$ cat src/rtl/random_monitor_pkg.sv
// Shared types and defaults for the random stream quality monitor.
package random_monitor_pkg;

    typedef enum logic [1:0] {
        IDLE   = 2'd0,
        ACCUM  = 2'd1,
        REPORT = 2'd2
    } state_e;

    localparam int DEF_WIDTH        = 32;
    localparam int DEF_WINDOW_WORDS = 64;
    localparam int DEF_ONES_LOW     = 960;
    localparam int DEF_ONES_HIGH    = 1088;
    localparam int DEF_MAX_RUN      = 20;

    // Wide enough to hold every total a window can produce.
    function automatic int count_width(input int width, input int window_words);
        return $clog2(width * window_words + 1);
    endfunction

endpackage

$ cat src/rtl/random_word_stats.sv
// Per-word bit statistics: popcount, internal transitions and run lengths (bit 0 first).
module random_word_stats #(
    parameter int Width = 32,
    localparam int SW = $clog2(Width + 1)
) (
    input  logic [Width-1:0] data_i,
    output logic [SW-1:0]    popcount_o,
    output logic [SW-1:0]    trans_o,
    output logic [SW-1:0]    lead_run_o,
    output logic [SW-1:0]    trail_run_o,
    output logic [SW-1:0]    max_run_o
);

    logic [SW-1:0] pop;
    logic [SW-1:0] trans;
    logic [SW-1:0] run;
    logic [SW-1:0] best;
    logic [SW-1:0] lead;
    logic          lead_done;

    // The run still open after the last bit is the trailing run.
    always_comb begin
        pop       = SW'(data_i[0]);
        trans     = '0;
        run       = SW'(1);
        best      = SW'(1);
        lead      = SW'(Width);
        lead_done = 1'b0;
        for (int i = 1; i < Width; i++) begin
            pop = pop + SW'(data_i[i]);
            if (data_i[i] != data_i[i-1]) begin
                trans = trans + SW'(1);
                if (!lead_done) begin
                    lead      = SW'(i);
                    lead_done = 1'b1;
                end
                run = SW'(1);
            end else begin
                run = run + SW'(1);
            end
            if (run > best) begin
                best = run;
            end
        end
    end

    assign popcount_o  = pop;
    assign trans_o     = trans;
    assign lead_run_o  = lead;
    assign trail_run_o = run;
    assign max_run_o   = best;

endmodule

$ cat src/rtl/random_stream_monitor.sv
// Window-based quality monitor for a random word stream: ones, transitions, longest run, verdict.
module random_stream_monitor
    import random_monitor_pkg::*;
#(
    parameter int Width       = DEF_WIDTH,
    parameter int WindowWords = DEF_WINDOW_WORDS,
    parameter int OnesLow     = DEF_ONES_LOW,
    parameter int OnesHigh    = DEF_ONES_HIGH,
    parameter int MaxRun      = DEF_MAX_RUN,
    localparam int CW = count_width(Width, WindowWords)
) (
    input  logic             clk,
    input  logic             rst,
    input  logic             start,
    input  logic             in_valid,
    output logic             in_ready,
    input  logic [Width-1:0] in_data,
    output logic             done,
    output logic [CW-1:0]    ones_count,
    output logic [CW-1:0]    transitions,
    output logic [CW-1:0]    max_run,
    output logic             pass,
    output logic [1:0]       state_dbg
);

    // Handshake: a word is taken on a rising edge where in_valid && in_ready;
    // in_ready is high only in ACCUM, and in_data must be stable while in_valid waits.

    localparam int SW  = $clog2(Width + 1);
    localparam int WCW = $clog2(WindowWords + 1);

    state_e         state_q;
    logic           in_ready_q;
    logic           done_q;
    logic           pass_q;
    logic [CW-1:0]  ones_out_q;
    logic [CW-1:0]  trans_out_q;
    logic [CW-1:0]  max_out_q;
    logic [CW-1:0]  ones_acc_q, ones_acc_d;
    logic [CW-1:0]  trans_acc_q, trans_acc_d;
    logic [CW-1:0]  max_acc_q, max_acc_d;
    logic [CW-1:0]  cur_run_q, cur_run_d;
    logic [WCW-1:0] word_cnt_q;
    logic           first_q;
    logic           prev_last_q;

    logic [SW-1:0]  w_pop, w_trans, w_lead, w_trail, w_max;
    logic           accept;
    logic           last_word;
    logic           boundary;
    logic [CW-1:0]  lead_len;
    logic           pass_d;

    random_word_stats #(.Width(Width)) u_stats (
        .data_i      (in_data),
        .popcount_o  (w_pop),
        .trans_o     (w_trans),
        .lead_run_o  (w_lead),
        .trail_run_o (w_trail),
        .max_run_o   (w_max)
    );

    assign accept    = in_valid && in_ready_q;
    assign last_word = (word_cnt_q == WCW'(WindowWords - 1));

    // Cross-word carry: the open run from the previous word joins this word's leading run.
    always_comb begin
        boundary    = !first_q && (prev_last_q != in_data[0]);
        lead_len    = (!first_q && !boundary) ? cur_run_q + CW'(w_lead) : CW'(w_lead);
        ones_acc_d  = ones_acc_q + CW'(w_pop);
        trans_acc_d = trans_acc_q + CW'(w_trans) + CW'(boundary);
        cur_run_d   = (w_lead == SW'(Width)) ? lead_len : CW'(w_trail);
        max_acc_d   = max_acc_q;
        if (lead_len > max_acc_d) begin
            max_acc_d = lead_len;
        end
        if (CW'(w_max) > max_acc_d) begin
            max_acc_d = CW'(w_max);
        end
        pass_d = (ones_acc_d >= CW'(OnesLow)) && (ones_acc_d <= CW'(OnesHigh)) &&
                 (max_acc_d <= CW'(MaxRun));
    end

    always_ff @(posedge clk) begin
        if (rst) begin
            state_q     <= IDLE;
            in_ready_q  <= 1'b0;
            done_q      <= 1'b0;
            pass_q      <= 1'b0;
            ones_out_q  <= '0;
            trans_out_q <= '0;
            max_out_q   <= '0;
            ones_acc_q  <= '0;
            trans_acc_q <= '0;
            max_acc_q   <= '0;
            cur_run_q   <= '0;
            word_cnt_q  <= '0;
            first_q     <= 1'b1;
            prev_last_q <= 1'b0;
        end else begin
            done_q <= 1'b0;
            if (start) begin
                state_q     <= ACCUM;
                in_ready_q  <= 1'b1;
                ones_acc_q  <= '0;
                trans_acc_q <= '0;
                max_acc_q   <= '0;
                cur_run_q   <= '0;
                word_cnt_q  <= '0;
                first_q     <= 1'b1;
            end else begin
                case (state_q)
                    IDLE: begin
                        in_ready_q  <= 1'b0;
                        ones_acc_q  <= '0;
                        trans_acc_q <= '0;
                        max_acc_q   <= '0;
                        cur_run_q   <= '0;
                        word_cnt_q  <= '0;
                        first_q     <= 1'b1;
                    end
                    ACCUM: begin
                        if (accept) begin
                            ones_acc_q  <= ones_acc_d;
                            trans_acc_q <= trans_acc_d;
                            max_acc_q   <= max_acc_d;
                            cur_run_q   <= cur_run_d;
                            prev_last_q <= in_data[Width-1];
                            first_q     <= 1'b0;
                            word_cnt_q  <= word_cnt_q + WCW'(1);
                            // Results land on the same edge that enters REPORT.
                            if (last_word) begin
                                state_q     <= REPORT;
                                in_ready_q  <= 1'b0;
                                done_q      <= 1'b1;
                                ones_out_q  <= ones_acc_d;
                                trans_out_q <= trans_acc_d;
                                max_out_q   <= max_acc_d;
                                pass_q      <= pass_d;
                            end
                        end
                    end
                    REPORT: begin
                        state_q    <= IDLE;
                        in_ready_q <= 1'b0;
                    end
                    default: begin
                        state_q    <= IDLE;
                        in_ready_q <= 1'b0;
                    end
                endcase
            end
        end
    end

    assign in_ready    = in_ready_q;
    assign done        = done_q;
    assign pass        = pass_q;
    assign ones_count  = ones_out_q;
    assign transitions = trans_out_q;
    assign max_run     = max_out_q;
    assign state_dbg   = state_q;

endmodule

$ cat config.mk
export PLATFORM = ihp-sg13g2
export DESIGN_NAME = random_stream_monitor
export DESIGN_NICKNAME = d
export VERILOG_FILES = /design/src/rtl/random_monitor_pkg.sv /design/src/rtl/random_word_stats.sv /design/src/rtl/random_stream_monitor.sv
export SDC_FILE = /design/constraint.sdc
export NUM_CORES = 1
export LEC_CHECK = 0
export BUFFER_PORTS_ARGS = -buffer_cell sg13g2_buf_2
export CAP_MARGIN = 10
export CORE_MARGIN = 24
export CORE_UTILIZATION = 35
export DETAILED_ROUTE_END_ITERATION = 10
export GPL_TIMING_DRIVEN = 0
export PLACE_DENSITY = 0.51
export SLEW_MARGIN = 20
export SYNTH_ARGS = -nofsm -noshare
export SYNTH_HDL_FRONTEND = slang
export SYNTH_SLANG_ARGS = --single-unit
$ cat constraint.sdc
create_clock -name clk -period 23.1 [get_ports clk]
set_input_delay 2.31 -clock clk [delete_from_list [all_inputs] [get_ports clk]]
set_output_delay 2.31 -clock clk [all_outputs]
set_load 0.05 [all_outputs]
Yosys cells after proc, flatten, opt, wreduce, memory -nomap -nowiden
Index checks and enable logic that the tools add are counted.
- flip-flop bits (word level): 98
- input bits: 36
- logic and storage cells: 417
- add/sub/neg operators: 96
- magnitude comparators: 36
- equal/unequal tests: 40
- mux-type cells: 209
- bitwise logic cells: 4
- reduce and logical (&&, ||, !) cells: 17
- operators with widths (operator ; number):
    2-to-1 mux 6 bit ; 151
    adder 6 x 1 -> 6 bit, second input constant ; 58
    adder 6 x 1 -> 6 bit ; 30
    greater-than comparator 6 bit ; 29
    2-to-1 mux 12 bit ; 8
    one-hot mux 12 bit (2 select lines) ; 4
    2-to-1 mux 1 bit ; 38
    adder 12 x 6 -> 12 bit ; 3
    != test 1 bit ; 32
    one-hot mux 7 bit (2 select lines) ; 1
    adder 12 x 1 -> 12 bit ; 1
    >= comparator 12 x 10 -> 1 bit, second input constant ; 1
    greater-than comparator 12 bit ; 1
    greater-than comparator 6 x 12 -> 1 bit ; 1
    less-or-equal comparator 12 x 11 -> 1 bit, second input constant ; 1
    less-or-equal comparator 12 x 5 -> 1 bit, second input constant ; 1
    AND reduction 3 bit ; 3
    2-to-1 mux 2 bit ; 4
    adder 7 x 1 -> 7 bit, second input constant ; 1
    == test 7 x 6 -> 1 bit, second input constant ; 1
    2-to-1 mux 7 bit ; 1
    == test 6 bit, second input constant ; 1
    greater-than comparator 6 x 2 -> 1 bit ; 1
    != test 2 bit, second input constant ; 3
    17 further kinds ; 27

Logic depth before layout (Yosys ltp)
Gate-level depths: netlist (run 1).
- depth after elaboration: 70
- mapped depth: 146
- depth with buffers taken out: 96

Cells and area by module
From an unflattened synthesis (run 1), not the netlist that was laid out.
- cell total of the unflattened synthesis: 3407
- area, all modules: 36884.1 µm²
- by module, submodules not included (module ; instances ; cells each ; area each (µm²) ; seq. area each (µm²)):
    random_word_stats ; 1 ; 2485 ; 24495.0 ; 0.0
    random_stream_monitor ; 1 ; 922 ; 12389.1 ; 4800.9

Least setup slack after synthesis (run 1)
No wires, ideal clock.
- path kind: input to register
- start point: input port in_data[0]
- end point: register max_acc_q[0]
- arrival: 18.240 ns
- data required time: 22.971 ns
- setup slack: 4.730 ns
- cell stages on the path: 143
- cell sequence: buf_16 -> nand2b_1 -> buf_4 -> a221oi_1 -> buf_2 -> mux2_2 -> buf_8 -> a22oi_1 -> buf_4 -> or2_1 -> buf_4 -> a221oi_1 -> buf_4 -> mux2_2 -> buf_8 -> a221oi_1 -> buf_4 -> a221oi_1 -> [... 107 more ...] -> a21o_1 -> buf_4 -> mux2_1 -> buf_4 -> xnor2_1 -> nand4_1 -> a221oi_1 -> or2_1 -> buf_8 -> mux2_2 -> buf_8 -> or4_1 -> nand4_1 -> o21ai_1 -> a21o_2 -> a21oi_2 -> mux2_2 -> o21ai_1
- word-level cells in the longest chain between the ends: 70
- elaborated cells on any way between the ends: 227
- classes of those cells: 31 x add/sub; 33 x order compare; 2 x eq/ne; 158 x mux; 3 x reduce/logical
- ends and longest elaborated chain (what ; line ; text):
    start: declaration ; random_stream_monitor.sv:17 ; input logic [Width-1:0] in_data,
    branches (longest 67 deep; another with adder 6 x 1 -> 6 bit) ; - ;
    2-to-1 mux 12 bit * ; random_stream_monitor.sv:77 ; if (CW'(w_max) > max_acc_d) begin
    2-to-1 mux 12 bit * ; random_stream_monitor.sv:123 ; if (accept) begin
    one-hot mux 12 bit (2 select lines) * ; random_stream_monitor.sv:112 ; case (state_q)
    end signal: assignment ; random_stream_monitor.sv:126 ; max_acc_q <= max_acc_d;
    end: declaration ; random_stream_monitor.sv:41 ; logic [CW-1:0] max_acc_q, max_acc_d;
Mark *: on every way between the ends. The select of a mux whose other input is x is not followed.
A chain may end at the register's enable or synchronous reset.

Final worst setup path (run 1)
- start point: input port in_data[4]
- end point: register max_acc_q[0]
- word-level cells in the longest chain between the ends: 64
- elaborated cells on any way between the ends: 203
- classes of those cells: 28 x add/sub; 30 x order compare; 2 x eq/ne; 143 x mux
- ends and longest elaborated chain (what ; line):
    branches (longest 61 deep; another with adder 6 x 1 -> 6 bit) ; -
    2-to-1 mux 12 bit * ; random_stream_monitor.sv:77
    2-to-1 mux 12 bit * ; random_stream_monitor.sv:123
    one-hot mux 12 bit (2 select lines) * ; random_stream_monitor.sv:112
Marks and branches as above.

==> summary.md, run 1 <==
| Metric | Value |
|---|---|
| Status | `finished with violations` |
| Failing checks | `fanout limit` |
| Transition time at the pin with the least slew margin | `0.418 ns` |
| Average detailed-routed wire length per instance | `25.5 microns` |
| Setup violation total in the final timing report | `0` |
| Count of buffers added by post-CTS timing repair for setup | `0` |
| Dominant register cell in the synthesized netlist | `sg13g2_dfrbpq_1` |
| Height of the chip | `367 microns` |
| Avg Inst Size Synth | `11.1 sq um` |
| Critical path data arrival time | `21.18 ns` |
| Number of remaining DRC errors | `0` |
| Unrepaired setup endpoints after global routing | `false` |
| Worst setup path category | `input pin to flip-flop` |
| Mapped Cells | `3207` |
| Number of buffers inserted for hold repair after clock tree synthesis | `0` |
| Well Taps | `0` |
| Filler cell count in the final layout | `6822` |
| Initial antenna violation count | `0` |
| Cell occurring most often along the worst timing path | `sg13g2_buf_4` |
| Total iterations of the first detailed-routing run | `5` |
| Detailed Route Iter0 Violations | `1102` |
| DR vias | `21844` |
| Yosys warnings | `1` |
| Distinct cells, synth | `45` |
| Share of post-route cells with drive strength above 1 | `9.17%` |
| Synth Register Bits | `98` |
| Gr ovfl total | `0` |
| Pins over their fanout limit | `1` |
| Clock H-tree levels | `4` |
| Number of hold-slack violations in the final timing report | `0` |
| Worst EP required | `23.18 ns` |
| Sinks on Clock Net | `98` |
| Horizontal extent of the die | `367 microns` |
| Remaining antenna violation count | `0` |
| Max-slew violations | `0` |
| Max-slew headroom at the worst pin | `83.3%` |
| Aggregate routed wire length | `88900 microns` |
| Maximum fanout encountered on the critical timing path | `8` |
| Gp weighted congestion | `0.473` |
| Kind of path behind the tightest hold check | `flip-flop to flip-flop` |
| Max frequency | `47.4 MHz` |
| Synthesis-to-layout area growth | `7.67%` |
| Resized cells post-CTS | `0` |
| TritonCTS clock tree | `done` |
| Worst-skew pair later-pin latency | `0.22 ns` |
| Number of buffer and inverter instances along the worst setup path | `45` |
| Max-capacitance violation count | `0` |
| Clock slew seen by the registers of the worst setup and hold paths | `0.03 ns` |
| Die area | `135000 sq um` |
| Period utilization | `91.3%` |
| Kind of cell adding the most delay to the critical path | `compound AO/OA/AOI/OAI gates` |
| Port Buffers | `43` |
| Number of standard-cell rows in the floorplan | `83` |
| Maximum number of pins on one net before global-route repair | `17` |
| Initial Utilization | `35.7%` |
| Global-route wire length before repair | `141000 microns` |
| Placeable Area | `100000 sq um` |
| Worst setup EP type | `flip-flop` |
| Deepest clock path buffer count | `2` |
| Cell type of the slowest stage on the worst timing path | `sg13g2_a221oi_1` |
| Antenna diode instance count | `0` |
| Share of the yosys chip area belonging to registers | `13.4%` |
| Post-Syn Area | `35700 sq um` |
| Post-detailed-route via-to-cell ratio | `6.26` |
| Net total in the final layout | `3512` |
| Number of global-route vias before repair | `21971` |
| Buffer type at the clock tree root | `sg13g2_buf_16` |
| Global router's overall resource usage | `8.31%` |
| Maximum single-stage delay on the critical path | `0.30 ns` |
| Number of buffers inserted during clock tree synthesis | `17` |
| Startpoint kind of the worst setup timing path | `input pin` |
| Worst clock skew | `0.00277 ns` |
| Half-perimeter wire length after placement | `75000 microns` |
| Final total negative setup slack | `0 ns` |
| Shortest clock period the worst path allows after layout | `21.10 ns` |
| # IOs | `77` |
metal layers:
metal	global-route usage [%]	vias up	wire length, microns
Metal1	-	11345	-
Metal2	20.4	10002	46800
Metal3	13.4	494	39300
Metal4	0.0555	3	2730
Metal5	0	-	19
Yosys cell counts, types with 2 or more instances:
| library cell | number | share of area [%] |
|---|---|---|
| sg13g2_a21o_1 | 93 | 3.3 |
| sg13g2_buf_1 | 231 | 4.7 |
| sg13g2_dfrbpq_1 | 98 | 13 |
| sg13g2_nand2b_1 | 81 | 2.1 |
| sg13g2_inv_1 | 131 | 2.0 |
| sg13g2_nor2b_2 | 3 | 0.11 |
| sg13g2_or2_2 | 2 | 0.061 |
| sg13g2_nor3_1 | 88 | 2.2 |
| sg13g2_xor2_1 | 64 | 2.6 |
| sg13g2_a21oi_2 | 23 | 0.93 |
| sg13g2_a21o_2 | 10 | 0.41 |
| sg13g2_nor2_2 | 8 | 0.24 |
| sg13g2_and2_1 | 95 | 2.4 |
| sg13g2_and3_1 | 22 | 0.78 |
| sg13g2_xnor2_1 | 172 | 7.0 |
| sg13g2_nand3_1 | 93 | 2.4 |
| sg13g2_o21ai_1 | 295 | 7.5 |
| sg13g2_nand3b_1 | 23 | 0.82 |
| sg13g2_a221oi_1 | 86 | 3.5 |
| sg13g2_or4_1 | 14 | 0.57 |
| sg13g2_mux2_1 | 63 | 3.2 |
| sg13g2_buf_8 | 45 | 3.0 |
| sg13g2_nor3_2 | 5 | 0.23 |
| sg13g2_and3_2 | 3 | 0.11 |
| sg13g2_nor4_2 | 4 | 0.24 |
| sg13g2_buf_4 | 90 | 3.7 |
| sg13g2_nand4_1 | 38 | 1.2 |
| sg13g2_a22oi_1 | 106 | 3.2 |
| sg13g2_nor2_1 | 395 | 8.0 |
| sg13g2_a21oi_1 | 265 | 6.7 |
| sg13g2_nand2_2 | 5 | 0.15 |
| sg13g2_or3_1 | 17 | 0.60 |
| sg13g2_nor2b_1 | 56 | 1.4 |
| sg13g2_inv_2 | 4 | 0.081 |
| sg13g2_nand2_1 | 326 | 6.6 |
| sg13g2_mux2_2 | 8 | 0.45 |
| sg13g2_or2_1 | 63 | 1.6 |
| sg13g2_nor4_1 | 20 | 0.61 |
| sg13g2_nand2b_2 | 4 | 0.16 |
| sg13g2_buf_2 | 43 | 1.1 |
| sg13g2_and4_1 | 11 | 0.45 |
worst min-delay path, cell delays in order (launching register included):
cell,delay (ns)
sg13g2_dfrbpq_1,0.17
sg13g2_nand2_1,0.04
sg13g2_o21ai_1,0.04
path summary, 6_finish.rpt:
path	endpoint	slack, ns	cells after the start	from
worst max-delay path	max_acc_q[0]$_SDFFE_PP0P_	2.00	141	in_data[4]
worst min-delay path	max_run[1]$_SDFFE_PP0P_	0.28	2	max_run[1]$_SDFFE_PP0P_
worst max register to register	max_acc_q[0]$_SDFFE_PP0P_	18.48	38	prev_last_q$_SDFFE_PP0P_
worst min register to register	max_run[1]$_SDFFE_PP0P_	0.28	2	max_run[1]$_SDFFE_PP0P_
placed cells by master, fill, tap and decap left out, types with 95 or more instances in the layout:
cell             count
sg13g2_a22oi_1     106
sg13g2_dfrbpq_1     98
sg13g2_xnor2_1     172
sg13g2_tiehi        98
sg13g2_nand2_1     326
sg13g2_and2_1       95
sg13g2_nor2_1      395
sg13g2_buf_1       341
sg13g2_inv_1       145
sg13g2_a21oi_1     265
sg13g2_o21ai_1     295
logic make-up (layout without fill, tap and decap cells):
| logic type | Yosys count | count (layout) | synth area share, % |
|---|---|---|---|
| AND/OR/NAND/NOR | 1377 | 1377 | 33.1 |
| AO/OA/AOI/OAI | 878 | 878 | 25.6 |
| other | 1 | 98 | 0.0203 |
| XOR/XNOR | 236 | 236 | 9.59 |
| flip-flops | 98 | 98 | 13.4 |
| buffers and inverters | 546 | 730 | 14.6 |
| multiplexers | 71 | 71 | 3.65 |
cell type report:
class	instances	area, sq um	area share, %
Buffer	410	4480	11.6
Tie cell	98	711	1.85
Inverter	136	753	1.96
Clock buffer	17	771	2.00
Timing Repair Buffer	153	1190	3.09
Sequential cell	98	4800	12.5
Clock inverter	14	76.2	0.198
Multi-Input combinational cell	2562	25700	66.8
metrics by stage:
stage | hold slack (ns) | util, % | instance area (sq um) | std cells | setup slack, ns
2_1_floorplan | 0.274 | - | 36400 | 3304 | 4.73
3_3_place_gp | 0.280 | 36.8 | 36800 | 3347 | 2.93
3_5_place_dp | 0.278 | 37.6 | 37600 | 3457 | 1.94
4_1_cts | 0.286 | 38.4 | 38500 | 3488 | 2.12
5_1_grt | 0.306 | 38.4 | 38500 | 3488 | 0.571
6_report | 0.282 | 38.4 | 38500 | 3488 | 2.00
registers in the layout, indices dropped and copies added, names as in the netlist, 2 cells and up:
register,count
trans_acc_q,12
ones_count,12
word_cnt_q,7
cur_run_q,12
max_acc_q,12
ones_acc_q,12
state_dbg,2
transitions,12
max_run,12
Power of run 1 is left out: the tool's default activity adds up to more than one toggle a clock period on the data nets, which glitch-free logic cannot reach.
==> run 2: changes to the inputs <==
Settings changed: REMOVE_ABC_BUFFERS from default to 1.
==> run 2 against run 1 <==
Net effect:
- the run still ends with fanout limit unresolved
- via count decreased by 2.9%
- wire length decreased by 6.2%
- fmax decreased by 1.5%
- register-to-register slack improved by 0.28 ns
- non-clock buffer count decreased by 288
- clock skew increased by 0.0038 ns
- clock-buffer cell count unchanged
- worst setup slack got worse by 0.31 ns
- core utilization decreased by 3.5 points
- cell count decreased by 8.3%
- global-route usage decreased by 0.60 points
==> summary.md, run 2 (synthesized netlist as in run 1, its figures left out) <==
| Metric | Value |
|---|---|
| Number of remaining DRC errors | `0` |
| Share of post-route cells with drive strength above 1 | `5.75%` |
| Transition time at the pin with the least slew margin | `0.465 ns` |
| DR vias | `21214` |
| Number of standard cells in the final layout excluding fillers | `3200` |
| Sinks on Clock Net | `98` |
| Detailed Route Iter0 Violations | `1252` |
| Half-perimeter wire length after placement | `69300 microns` |
| Failing checks | `fanout limit` |
| Launch instance of the worst register-to-register path | `prev_last_q$_SDFFE_PP0P_` |
| Number of global-route vias before repair | `20593` |
| Number of hold-slack violations in the final timing report | `0` |
| Final-layout worst hold slack | `0.284 ns` |
| Global router's overall resource usage | `7.71%` |
| TritonCTS clock tree | `done` |
| Worst setup path category | `input pin to flip-flop` |
| Remaining antenna violation count | `0` |
| Gr ovfl total | `0` |
| Number of buffers inserted during clock tree synthesis | `17` |
| Reg-to-reg endpoint | `max_run[2]$_SDFFE_PP0P_` |
| Endpoint of the worst hold path | `max_run[0]$_SDFFE_PP0P_` |
| Pins over their fanout limit | `1` |
| Average detailed-routed wire length per instance | `26.0 microns` |
| Buffer type at the clock tree root | `sg13g2_buf_16` |
| Max frequency | `46.7 MHz` |
| Initial Utilization | `35.7%` |
| Maximum fanout encountered on the critical timing path | `8` |
| Antenna diode instance count | `0` |
| Number of standard-cell rows in the floorplan | `83` |
| Aggregate routed wire length | `83300 microns` |
| Metal3 Wirelength | `36600 microns` |
| Gp weighted congestion | `0.483` |
| # IOs | `77` |
| Unrepaired setup endpoints after global routing | `false` |
| Critical path data arrival time | `21.49 ns` |
| Final total negative setup slack | `0 ns` |
| Period utilization | `92.7%` |
| Die area | `135000 sq um` |
| Well Taps | `0` |
| Post-detailed-route via-to-cell ratio | `6.63` |
| Worst-skew pair later-pin latency | `0.22 ns` |
| Setup slack of the most critical reg-to-reg path | `18.76 ns` |
| Metal2 Routed Length | `43900 microns` |
| Global-route wire length before repair | `131000 microns` |
| Height of the chip | `367 microns` |
| Setup violation total in the final timing report | `0` |
| Initial antenna violation count | `0` |
| Synthesis-to-layout area growth | `-2.15%` |
| Total iterations of the first detailed-routing run | `7` |
| Max-capacitance violation count | `0` |
| Net total in the final layout | `3224` |
| Worst clock skew | `0.00662 ns` |
| Placed Cells | `3143` |
| Deepest clock path buffer count | `2` |
| Metal4 wire len | `2830 microns` |
| R2r worst-path depth | `35` |
| Cell type of the slowest stage on the worst timing path | `sg13g2_a221oi_1` |
| Worst EP required | `23.18 ns` |
| Clock H-tree levels | `4` |
| Maximum single-stage delay on the critical path | `0.33 ns` |
| Worst Min Path Start | `max_run[0]$_SDFFE_PP0P_` |
| Worst setup EP type | `flip-flop` |
| Leading cell types in the layout, fill and taps excluded | `sg13g2_nor2_1, sg13g2_nand2_1, sg13g2_o21ai_1, sg13g2_a21oi_1, sg13g2_buf_1` |
| Port Buffers | `76` |
| Shortest clock period the worst path allows after layout | `21.41 ns` |
| Status | `finished with violations` |
| Clock slew seen by the registers of the worst setup and hold paths | `0.03 ns` |
| Hold path depth | `2` |
| Kind of path behind the tightest hold check | `flip-flop to flip-flop` |
| Max-slew violations | `0` |
| Placeable Area | `100000 sq um` |
| Horizontal extent of the die | `367 microns` |
| Startpoint kind of the worst setup timing path | `input pin` |
| Most common cell after layout, fill and taps aside | `sg13g2_nor2_1` |
| Cell occurring most often along the worst timing path | `sg13g2_a221oi_1` |
| Maximum number of pins on one net before global-route repair | `17` |
| Max-slew headroom at the worst pin | `81.5%` |
| Final core utilization | `34.9%` |
## run 2: repair_timing
item / CTS / global route
setup buffers: 0 / 26
gates resized for setup: 0 / 2
endpoints found under the setup margin: 0 / 11
hold buffers: 0 / 0
## run 2: worst max path at each step
stage,from,cells past startpoint,endpoint
after floorplan,in_data[0],96,max_acc_q[0]$_SDFFE_PP0P_
after global placement,in_data[0],97,max_acc_q[2]$_SDFFE_PP0P_
after detailed placement,in_data[3],101,max_run[2]$_SDFFE_PP0P_
after CTS,in_data[3],101,max_run[2]$_SDFFE_PP0P_
after global routing,in_data[0],109,max_run[2]$_SDFFE_PP0P_
final,in_data[3],108,max_run[2]$_SDFFE_PP0P_
## run 2: cell type report
| type | count | area, sq um |
|---|---|---|
| Clock buffer | 17 | 771 |
| Clock inverter | 14 | 76.2 |
| Fill cell | 6899 | 65200 |
| Inverter | 136 | 753 |
| Multi-Input combinational cell | 2562 | 25700 |
| Sequential cell | 98 | 4800 |
| Tie cell | 98 | 711 |
| Timing Repair Buffer | 275 | 2150 |
## run 2: worst max-delay path, delay by kind of cell
kind,cells,cell delay (ns)
compound gates,48,8.30
simple gates,30,5.72
mux,11,2.31
buf+inv,13,1.98
xor+xnor,6,0.82
## run 2: metal layers
metal	part of all wire [%]	track usage, %	vias up
Metal3	44	12.2	565
Metal2	53	19.1	9869
Metal1	-	-	10769
Metal4	3.4	0.154	11
Metal5	0.032	0	-
## run 2: per-stage QoR
stage / setup slack [ns] / cell area (sq um)
after floorplan: 4.59 / 31900
after global placement: 0.854 / 32600
after detailed placement: 0.675 / 33900
after CTS: 0.846 / 34700
after global routing: 0.0226 / 35000
final: 1.69 / 35000
Power of run 2 is left out for the same reason.
